**src/rtl/sim_ctrl_pkg.sv**
```systemverilog
// Shared definitions for the simulation controller: FSM state encoding,
// trace-enable bit positions and the default instruction memory depth.
package sim_ctrl_pkg;

    typedef enum logic [2:0] {
        ST_IDLE  = 3'd0,
        ST_LOAD  = 3'd1,
        ST_READY = 3'd2,
        ST_RUN   = 3'd3,
        ST_HALT  = 3'd4,
        ST_ERR   = 3'd5
    } state_t;

    localparam int TRACE_REG  = 0;
    localparam int TRACE_MEM  = 1;
    localparam int TRACE_PIPE = 2;

    localparam int DEF_MAX_INSTS = 1024;

    // Load beats are only accepted while the program is still streaming in.
    function automatic logic is_load_state(input state_t s);
        return (s == ST_IDLE) || (s == ST_LOAD);
    endfunction

endpackage

```
**src/rtl/sim_ctrl_watchdog.sv**
```systemverilog
// Run-time cycle counter for the simulation controller. Counts only while
// enabled (RUN), saturates at all-ones, and reports the watchdog limit hit
// and whether the trace window has opened.
module sim_watchdog #(
    parameter int CYC_W = 32
) (
    input  logic             i_clk,
    input  logic             i_reset,
    input  logic             i_clr,
    input  logic             i_en,
    input  logic [CYC_W-1:0] i_max_cycles,
    input  logic [CYC_W-1:0] i_trace_start,
    output logic [CYC_W-1:0] o_cycles,
    output logic             o_limit_hit,
    output logic             o_in_window
);

    logic [CYC_W-1:0] r_cycles;
    logic [CYC_W:0]   w_next_wide;

    // One extra bit so the carry out marks saturation and so an all-ones
    // count can never alias a limit match.
    assign w_next_wide = {1'b0, r_cycles} + {{CYC_W{1'b0}}, 1'b1};

    // Saturating cycle counter, cleared on run start and on clear.
    always_ff @(posedge i_clk or posedge i_reset) begin
        if (i_reset) begin
            r_cycles <= '0;
        end else if (i_clr) begin
            r_cycles <= '0;
        end else if (i_en && !w_next_wide[CYC_W]) begin
            r_cycles <= w_next_wide[CYC_W-1:0];
        end
    end

    assign o_cycles    = r_cycles;
    assign o_limit_hit = (i_max_cycles != '0) && (w_next_wide == {1'b0, i_max_cycles});
    assign o_in_window = (r_cycles >= i_trace_start);

endmodule

```
**src/rtl/sim_ctrl.sv**
```systemverilog
// Simulation controller: streams the program into instruction memory,
// holds the harts in reset until start, runs them under a watchdog, and
// latches completion / timeout / error status for the testbench.
module sim_ctrl
    import sim_ctrl_pkg::*;
#(
    parameter int XLEN    = 32,
    parameter int DEPTH   = DEF_MAX_INSTS,
    parameter int ADDR_W  = 10,
    parameter int N_HARTS = 1,
    parameter int CYC_W   = 32
) (
    input  logic               i_clk,
    input  logic               i_reset,
    input  logic               i_clear,
    input  logic               i_load_valid,
    input  logic [XLEN-1:0]    i_load_data,
    input  logic               i_load_last,
    output logic               o_load_ready,
    input  logic               i_start,
    input  logic [CYC_W-1:0]   i_max_cycles,
    input  logic [CYC_W-1:0]   i_trace_start,
    input  logic [2:0]         i_en_trace,
    input  logic [N_HARTS-1:0] i_hart_ebreak,
    output logic               o_imem_we,
    output logic [ADDR_W-1:0]  o_imem_addr,
    output logic [XLEN-1:0]    o_imem_wdata,
    output logic               o_core_reset,
    output logic [2:0]         o_trace_en,
    output logic [N_HARTS-1:0] o_hart_done,
    output logic               o_finished,
    output logic               o_timeout,
    output logic               o_err,
    output logic [CYC_W-1:0]   o_cycles,
    output logic [ADDR_W:0]    o_load_count
);

    localparam logic [ADDR_W:0] LP_DEPTH = (ADDR_W+1)'(DEPTH);
    localparam logic [ADDR_W:0] LP_ONE   = (ADDR_W+1)'(1);

    state_t              r_state;
    logic                r_load_ready;
    logic                r_imem_we;
    logic [ADDR_W-1:0]   r_imem_addr;
    logic [XLEN-1:0]     r_imem_wdata;
    logic                r_core_reset;
    logic [N_HARTS-1:0]  r_hart_done;
    logic                r_finished;
    logic                r_timeout;
    logic                r_err;
    logic [ADDR_W:0]     r_load_count;

    logic                w_accept;
    logic                w_full;
    logic                w_all_done;
    logic                w_wd_clr;
    logic                w_wd_en;
    logic                w_limit_hit;
    logic                w_in_window;
    logic                w_tracing;

    assign w_accept   = i_load_valid && r_load_ready;
    assign w_full     = (r_load_count == LP_DEPTH);
    assign w_all_done = &(r_hart_done | i_hart_ebreak);

    // The counter restarts whenever a run begins or status is cleared.
    assign w_wd_clr = ((r_state == ST_READY) && i_start) ||
                      (((r_state == ST_HALT) || (r_state == ST_ERR)) && i_clear);
    assign w_wd_en  = (r_state == ST_RUN);

    sim_watchdog #(
        .CYC_W (CYC_W)
    ) u_watchdog (
        .i_clk         (i_clk),
        .i_reset       (i_reset),
        .i_clr         (w_wd_clr),
        .i_en          (w_wd_en),
        .i_max_cycles  (i_max_cycles),
        .i_trace_start (i_trace_start),
        .o_cycles      (o_cycles),
        .o_limit_hit   (w_limit_hit),
        .o_in_window   (w_in_window)
    );

    // Controller FSM with load path and registered status outputs.
    always_ff @(posedge i_clk or posedge i_reset) begin
        if (i_reset) begin
            r_state      <= ST_IDLE;
            r_load_ready <= 1'b1;
            r_imem_we    <= 1'b0;
            r_imem_addr  <= '0;
            r_imem_wdata <= '0;
            r_core_reset <= 1'b1;
            r_hart_done  <= '0;
            r_finished   <= 1'b0;
            r_timeout    <= 1'b0;
            r_err        <= 1'b0;
            r_load_count <= '0;
        end else begin
            r_imem_we <= 1'b0;
            case (r_state)
                ST_IDLE, ST_LOAD: begin
                    if (i_start) begin
                        // Starting before the program is complete is a protocol error.
                        r_state      <= ST_ERR;
                        r_err        <= 1'b1;
                        r_load_ready <= 1'b0;
                    end else if (w_accept) begin
                        if (w_full) begin
                            // Overflowing beat is dropped, never written.
                            r_state      <= ST_ERR;
                            r_err        <= 1'b1;
                            r_load_ready <= 1'b0;
                        end else begin
                            r_imem_we    <= 1'b1;
                            r_imem_addr  <= r_load_count[ADDR_W-1:0];
                            r_imem_wdata <= i_load_data;
                            r_load_count <= r_load_count + LP_ONE;
                            if (i_load_last) begin
                                r_state      <= ST_READY;
                                r_load_ready <= 1'b0;
                            end else begin
                                r_state <= ST_LOAD;
                            end
                        end
                    end
                end
                ST_READY: begin
                    if (i_start) begin
                        r_state      <= ST_RUN;
                        r_core_reset <= 1'b0;
                        r_hart_done  <= '0;
                    end
                end
                ST_RUN: begin
                    r_hart_done <= r_hart_done | i_hart_ebreak;
                    // Completion takes priority over a coincident watchdog expiry.
                    if (w_all_done) begin
                        r_state      <= ST_HALT;
                        r_finished   <= 1'b1;
                        r_core_reset <= 1'b1;
                    end else if (w_limit_hit) begin
                        r_state      <= ST_HALT;
                        r_timeout    <= 1'b1;
                        r_core_reset <= 1'b1;
                    end
                end
                ST_HALT, ST_ERR: begin
                    if (i_clear) begin
                        r_state      <= ST_IDLE;
                        r_load_ready <= 1'b1;
                        r_hart_done  <= '0;
                        r_finished   <= 1'b0;
                        r_timeout    <= 1'b0;
                        r_err        <= 1'b0;
                        r_load_count <= '0;
                    end
                end
                default: begin
                    r_state      <= ST_IDLE;
                    r_load_ready <= 1'b1;
                    r_core_reset <= 1'b1;
                end
            endcase
        end
    end

    // Trace enables pass through only inside the RUN window.
    assign w_tracing = (r_state == ST_RUN) && w_in_window;
    assign o_trace_en[TRACE_REG]  = w_tracing && i_en_trace[TRACE_REG];
    assign o_trace_en[TRACE_MEM]  = w_tracing && i_en_trace[TRACE_MEM];
    assign o_trace_en[TRACE_PIPE] = w_tracing && i_en_trace[TRACE_PIPE];

    assign o_load_ready = r_load_ready && is_load_state(r_state);
    assign o_imem_we    = r_imem_we;
    assign o_imem_addr  = r_imem_addr;
    assign o_imem_wdata = r_imem_wdata;
    assign o_core_reset = r_core_reset;
    assign o_hart_done  = r_hart_done;
    assign o_finished   = r_finished;
    assign o_timeout    = r_timeout;
    assign o_err        = r_err;
    assign o_load_count = r_load_count;

endmodule

```
**config.mk**
```make
export PLATFORM = asap7
export DESIGN_NAME = sim_ctrl
export DESIGN_NICKNAME = d
export VERILOG_FILES = /design/src/rtl/sim_ctrl_pkg.sv /design/src/rtl/sim_ctrl_watchdog.sv /design/src/rtl/sim_ctrl.sv
export SDC_FILE = /design/constraint.sdc
export NUM_CORES = 1
export LEC_CHECK = 0
export BUFFER_PORTS_ARGS = -buffer_cell BUFx4_ASAP7_75t_R
export CORE_MARGIN = 0.5
export CORE_UTILIZATION = 60
export CORNER = BC
export CTS_CLUSTER_SIZE = 30
export DETAILED_ROUTE_END_ITERATION = 16
export GPL_TIMING_DRIVEN = 0
export PLACE_DENSITY = 0.94
export SETUP_SLACK_MARGIN = 30.0
export SYNTH_ARGS = -nofsm -noshare
export SYNTH_HDL_FRONTEND = slang
export SYNTH_SLANG_ARGS = --single-unit
```
**constraint.sdc**
```tcl
# times in ps, capacitances in fF
create_clock -name i_clk -period 850 [get_ports i_clk]
set_clock_uncertainty 20 [all_clocks]
set_input_delay 127.5 -clock i_clk [delete_from_list [all_inputs] [get_ports i_clk]]
set_output_delay 127.5 -clock i_clk [all_outputs]
set_load 5 [all_outputs]
```
==> results of run 1 <==
==> flip-flops by register name, indices dropped and copies added, names as in the netlist <==
| signal | flops |
|---|---|
| o_imem_wdata | 32 |
| u_watchdog.o_cycles | 32 |
| o_load_count | 11 |
| o_imem_addr | 10 |
| r_state | 3 |
| o_core_reset | 1 |
| o_err | 1 |
| o_finished | 1 |
| o_hart_done | 1 |
| o_imem_we | 1 |
| o_timeout | 1 |
| r_load_ready | 1 |
==> synth_stat cells (5+ instances only) <==
cell | number | share of area, %
INVx1 | 125 | 5.3
BUFx6f | 5 | 0.71
AND3x1 | 24 | 2.0
OR2x2 | 57 | 4.9
DFFASRHQNx1 | 95 | 35
MAJx2 | 6 | 0.77
XNOR2x2 | 40 | 6.3
AND2x2 | 19 | 1.6
XOR2x2 | 13 | 2.0
BUFx2 | 39 | 2.8
AO22x1 | 8 | 1.0
OR4x1 | 18 | 1.8
OA22x2 | 8 | 1.1
OAI21x1 | 34 | 3.9
NOR3x1 | 9 | 1.4
BUFx3 | 8 | 0.68
OA211x2 | 10 | 1.1
OA21x2 | 68 | 6.8
OR5x1 | 11 | 1.3
NOR2x1 | 16 | 1.4
AND4x1 | 10 | 1.0
OA31x2 | 6 | 1.3
NAND2x1 | 32 | 2.7
AO32x1 | 6 | 0.68
AND5x1 | 7 | 0.80
AO21x1 | 42 | 3.6
OR3x1 | 46 | 3.9
==> cells by family (layout without fill, tap and decap cells) <==
family / Yosys count / in the layout / synth area share (%)
and+or+nand+nor: 255 / 255 / 23.67
xor gates and xnor gates: 53 / 53 / 8.299
DFF: 95 / 95 / 35.16
AOI/OAI and AO/OA: 202 / 202 / 22.55
other: 1 / 95 / 0.04270
adders and majority gates: 6 / 6 / 0.7687
buffers and inverters: 177 / 395 / 9.509
==> metrics by stage <==
stage          util, %  worst slack [ps]  cell area (sq um)  hold WS [ps]  power (W)
3_3_place_gp     76.93             366.3              129.7         19.60  0.0007219
6_report         78.56             365.2              132.5         20.24  0.0008297
3_5_place_dp     77.32             366.1              130.4         20.40  0.0007284
5_1_grt          78.56             361.4              132.5         22.49  0.0008515
4_1_cts          78.56             365.6              132.5         20.53  0.0008280
2_1_floorplan        -             410.8              106.5         18.14  0.0005894
==> layer usage <==
metal,GRT usage [%],part of all wire [%],up-vias
M1,-,-,3188
M2,35.00,31,4570
M3,31.01,50,804
M4,3.141,16,115
M5,4.407,3.8,0
M6,0,0,0
M7,0,0,-
==> layout by cell type (no fill, tap or decap), types with 24 or more instances in the layout <==
cell,n
AND3x1,24
AO21x1,42
BUFx2,40
BUFx4,209
DFFASRHQNx1,95
INVx1,124
NAND2x1,32
OA21x2,68
OAI21x1,34
OR2x2,57
OR3x1,46
TIEHIx1,95
XNOR2x2,40
==> final timing paths <==
kind / cells after the start / slack (ps) / endpoint / from
worst max-delay path: 11 / 365 / o_trace_en[0] / i_trace_start[10]
worst min-delay path: 1 / 20 / o_timeout / o_timeout
worst max register to register: 10 / 464 / r_state[0] / u_watchdog.o_cycles[2]
worst min register to register: 1 / 20 / o_timeout / o_timeout
max in group asynchronous: 4 / 648 / u_watchdog.o_cycles[15] / i_reset
min in group asynchronous: 2 / 74 / o_imem_wdata[9] / i_reset
==> where the power goes <==
| part | internal [W] | switching, W | total [W] |
|---|---|---|---|
| logic | 0.000240 | 0.000251 | 0.000491 |
| clock network | 0.0000392 | 0.0000624 | 0.000102 |
| registers | 0.000214 | 0.0000235 | 0.000237 |
==> final cells by class <==
| type | count | area [sq um] | area share [%] |
|---|---|---|---|
| Clock buffer | 11 | 1.225 | 0.9243 |
| Clock inverter | 5 | 0.8748 | 0.6602 |
| Tap cell | 96 | 2.799 | 2.113 |
| Sequential cell | 95 | 36.01 | 27.18 |
| Tie cell | 95 | 4.155 | 3.136 |
| Buffer | 52 | 4.272 | 3.224 |
| Timing Repair Buffer | 202 | 21.05 | 15.89 |
| Multi-Input combinational cell | 516 | 56.63 | 42.74 |
| Inverter | 125 | 5.482 | 4.137 |
==> flow_metrics.py, run 1 <==
metrics = {
    "cts": {
        "cts_made_buffers": 9,
        "cts_setup_buffers": 0,
        "clk_latency_ps": 51,
        "hold_buffers": 0,
        "post_cts_resize_count": 0,
        "tritoncts": "done",
        "htree_levels": 3,
        "clockRootBuffer": "BUFx4",
        "cts_max_path_buffers": 2,
        "cts.sinks": 95,
        "clk_pin_slew_worst_paths_ps": 21,
    },
    "yosys": {
        "yosys_warnings": 1,
        "syn_area_sq_um": 102.4,
        "postSynthCellCount": 789,
        "ys_seq_area_share_pct": 35.16,
        "ys_ff_latch": 95,
        "avgSynthCellArea_sq_um": 0.1298,
        "ys.flop_type": "DFFASRHQNx1",
        "synth.distinct_cells": 42,
        "async_flop_share_pct": 100.0,
    },
    "power": {
        "p_leak_nw": 79.77,
        "power_density_nw_per_um2": 6262,
        "ir_drop_v": 0.002092,
    },
    "die": {
        "die_y_um": 14.07,
        "initial_core_util_pct": 60.73,
        "ioPinCount": 201,
        "core_sq_um": 168.7,
        "num_rows": 48,
        "dieArea_sq_um": 197.8,
        "dieWidth_um": 14.07,
    },
    "detailed_routing": {
        "drt_iter0_markers": 219,
        "dr_wl_m3_um": 1208,
        "drc": 0,
        "antenna_left": 0,
        "wl_m4_um": 379,
        "wl_per_cell_um": 2.028,
        "totalWireLength_um": 2427,
        "vias_per_cell": 7.249,
        "m2_length_um": 747,
        "firstDrtPassIters": 4,
        "vias": 8677,
    },
    "grt": {
        "grt_pass1_wl_um": 3779,
        "grt_pass1_vias": 7913,
        "grt.total_usage_pct": 15.04,
        "grt.overflow.total": 0,
        "grt_max_degree": 44,
    },
    "worst_setup_path": {
        "critPathMaxStageDelay_ps": 26,
        "worstPathRequired_ps": 703,
        "worstSetupPathType": "input port to output port",
        "crit_chain": "BUFx4, AO22x1, OA22x2, MAJx2, OA211x2, AO31x2, AO22x1, OA21x2, NOR2x1, AND2x2, BUFx4",
        "slowest_stage": "OA211x2",
        "crit_fanout": 3,
        "crit_family": "compound AO/OA/AOI/OAI gates",
        "critical_path_arrival_ps": 337,
        "worst-path-buf-inv": 2,
        "end_kind": "output port",
        "start_kind": "input port",
    },
    "run_status": {
        "outcome": "finished, final reports clean",
    },
    "cells_and_area": {
        "num-fill-cells": 751,
        "nets": 1202,
        "num_antenna_cells": 0,
        "layout-drive-gt1-share_pct": 45.96,
        "stdcell_count": 1197,
        "synthToLayoutAreaGrowth_pct": 29.37,
    },
    "timing": {
        "setup_viol": 0,
        "rsz0062_at_grt": "no",
        "final_period_minus_worst_setup_slack_ps": 484.8,
        "min_period_over_period_pct": 57.03,
        "worst_pin_slew_ps": 73.86,
        "slew_violations": 0,
        "hold_viol_final": 0,
        "max_freq_mhz": 2063,
        "setup-tns-final_ps": 0,
        "max_slew_margin_pct": 76.92,
    },
    "placed_design": {
        "finalWeightedCongestion": 0.5896,
        "io_buffer_count": 200,
        "hpwlAfterDp_um": 1888,
        "placed_cells": 1181,
    },
    "flow_run": {
        "max_cap_violations": 0,
    },
    "hold_path": {
        "hp-class": "flip-flop to flip-flop",
    },
}
Note: power is estimated with default switching activity, not from simulation.
==> run 2, diff against run 1 <==
--- a/config.mk
+++ b/config.mk
@@ -7,12 +7,12 @@
 export LEC_CHECK = 0
 export BUFFER_PORTS_ARGS = -buffer_cell BUFx4_ASAP7_75t_R
 export CORE_MARGIN = 0.5
-export CORE_UTILIZATION = 60
+export CORE_UTILIZATION = 50
 export CORNER = BC
 export CTS_CLUSTER_SIZE = 30
 export DETAILED_ROUTE_END_ITERATION = 16
 export GPL_TIMING_DRIVEN = 0
-export PLACE_DENSITY = 0.94
+export PLACE_DENSITY = 0.84
 export SETUP_SLACK_MARGIN = 30.0
 export SYNTH_ARGS = -nofsm -noshare
 export SYNTH_HDL_FRONTEND = slang
==> constraint.sdc (replaced) <==
# times in ps, capacitances in fF
create_clock -name i_clk -period 430 [get_ports i_clk]
set_clock_uncertainty 20 [all_clocks]
set_input_delay 64.5 -clock i_clk [delete_from_list [all_inputs] [get_ports i_clk]]
set_output_delay 64.5 -clock i_clk [all_outputs]
set_load 5 [all_outputs]
==> flow_metrics.py, run 2 (synthesized netlist as in run 1, its figures left out) <==
metrics = {
    "run_status": {
        "outcome": "finished, final reports clean",
    },
    "cts": {
        "clk_latency_ps": 52,
        "cts_made_buffers": 9,
        "clk_pin_slew_worst_paths_ps": 23,
        "cts.sinks": 95,
        "hold_buffers": 0,
        "clockRootBuffer": "BUFx4",
        "tritoncts": "done",
        "htree_levels": 3,
        "cts_max_path_buffers": 2,
    },
    "detailed_routing": {
        "m2_length_um": 831,
        "firstDrtPassIters": 4,
        "dr_wl_m3_um": 1195,
        "vias_per_cell": 6.957,
        "wl_per_cell_um": 1.979,
        "drt_iter0_markers": 149,
        "totalWireLength_um": 2406,
        "vias": 8460,
        "wl_m4_um": 305,
        "antenna_left": 0,
        "drc": 0,
    },
    "worst_setup_path": {
        "startpoint": "u_watchdog.o_cycles[9]",
        "r2r_slack_ps": 46,
        "worstPathRequired_ps": 346,
        "end_kind": "output port",
        "r2r_cells": 10,
        "r2r-start": "u_watchdog.o_cycles[2]",
        "worstSetupPathType": "flip-flop to output port",
        "crit_fanout": 7,
        "start_kind": "flip-flop",
        "critical_path.endpoint": "o_trace_en[0]",
        "critical_path_arrival_ps": 307,
        "worstReg2RegEnd": "r_state[0]",
    },
    "die": {
        "dieWidth_um": 15.31,
        "die_y_um": 15.31,
        "ioPinCount": 201,
        "core_sq_um": 200.2,
        "num_rows": 52,
        "initial_core_util_pct": 51.17,
        "dieArea_sq_um": 234.5,
    },
    "timing": {
        "final_period_minus_worst_setup_slack_ps": 391.2,
        "max_freq_mhz": 2556,
        "setup-tns-final_ps": 0,
        "max_slew_margin_pct": 73.08,
        "rsz0062_at_grt": "no",
        "hold_viol_final": 0,
        "setup_viol": 0,
        "min_period_over_period_pct": 90.97,
        "slew_violations": 0,
        "worst_pin_slew_ps": 86.16,
        "timing.final.ws_setup_ps": 38.84,
    },
    "power": {
        "ir_drop_v": 0.004472,
        "power_density_nw_per_um2": 12240,
        "p_leak_nw": 82.22,
        "fin_total_pwr_w": 0.001637,
    },
    "cells_and_area": {
        "stdcell_count": 1216,
        "synthToLayoutAreaGrowth_pct": 30.59,
        "final_common_cell": "BUFx4",
        "num-fill-cells": 1094,
        "final_cell_mix": "BUFx4, INVx1, DFFASRHQNx1, TIEHIx1, OA21x2",
        "num_antenna_cells": 0,
        "layout-drive-gt1-share_pct": 46.67,
        "nets": 1213,
        "design_area_sq_um": 133.8,
    },
    "flow_run": {
        "max_cap_violations": 0,
    },
    "grt": {
        "grt_pass1_vias": 7774,
        "grt_pass1_wl_um": 3759,
        "grt_max_degree": 42,
        "grt.overflow.total": 0,
        "grt.total_usage_pct": 12.53,
    },
    "placed_design": {
        "hpwlAfterDp_um": 1900,
        "pre_cts_ws_ps": 55.79,
        "io_buffer_count": 200,
        "placed_cell_area_sq_um": 130.6,
        "finalWeightedCongestion": 0.5546,
        "placed_cells": 1189,
    },
    "hold_path": {
        "hp-class": "input port to flip-flop",
    },
}
==> run 2: worst min-delay path by stage <==
stage | slack (ps) | start | endpoint | cells past startpoint
CTS | 10 | i_load_data[11] | o_imem_wdata[11] | 2
global route | 7 | i_load_data[18] | o_imem_wdata[18] | 2
floorplan | 18 | o_timeout | o_timeout | 1
global placement | 20 | o_timeout | o_timeout | 1
detailed placement | 20 | o_timeout | o_timeout | 1
finish | 10 | i_load_data[4] | o_imem_wdata[4] | 2
==> run 2: where the power goes <==
group / switching [W] / leakage, nW / total [W] / internal [W]
Combinational: 0.000490 / 70.3 / 0.000964 / 0.000475
Clock: 0.000126 / 1.33 / 0.000204 / 0.0000779
Sequential: 0.0000465 / 10.5 / 0.000469 / 0.000422
Total: 0.000662 / 82.2 / 0.00164 / 0.000975
==> run 2: critical path: stages (launching register included) <==
cell and delay, ps:
DFFASRHQNx1 48, BUFx6f 18, OA22x2 20, OA22x2 19, MAJx2 20, OA211x2 26, AO31x2 16, AO22x2 20
OA21x2 18, NOR2x1 10, AND2x2 16, BUFx4 20
==> run 2: layer usage <==
| layer | GRT usage [%] | vias up |
|---|---|---|
| M7 | 0 | - |
| M6 | 0 | 0 |
| M5 | 3.233 | 2 |
| M4 | 2.449 | 93 |
| M3 | 25.89 | 603 |
| M2 | 29.59 | 4552 |
| M1 | - | 3210 |
==> run 2: timing repair <==
item	CTS	global route
pin swaps	0	3
resized for setup	6	3
setup endpoints to repair	3	3
setup buffers	0	11
endpoints found under the hold margin	0	0
==> run 2: per-stage QoR <==
stage	util (%)	hold slack, ps
6_report	66.83	10.09
5_1_grt	66.83	7.238
4_1_cts	66.30	10.31
3_5_place_dp	65.27	20.02
3_3_place_gp	64.94	19.77
2_1_floorplan	-	18.14
==> run 2: layout make-up <==
| type | count | area [sq um] | area share, % |
|---|---|---|---|
| Buffer | 52 | 4.491 | 3.357 |
| Clock buffer | 11 | 1.225 | 0.9156 |
| Clock inverter | 5 | 0.6853 | 0.5123 |
| Inverter | 125 | 5.482 | 4.099 |
| Multi-Input combinational cell | 516 | 56.66 | 42.36 |
| Sequential cell | 95 | 36.01 | 26.92 |
| Tap cell | 104 | 3.033 | 2.267 |
| Tie cell | 95 | 4.155 | 3.107 |
| Timing Repair Buffer | 213 | 22.02 | 16.46 |
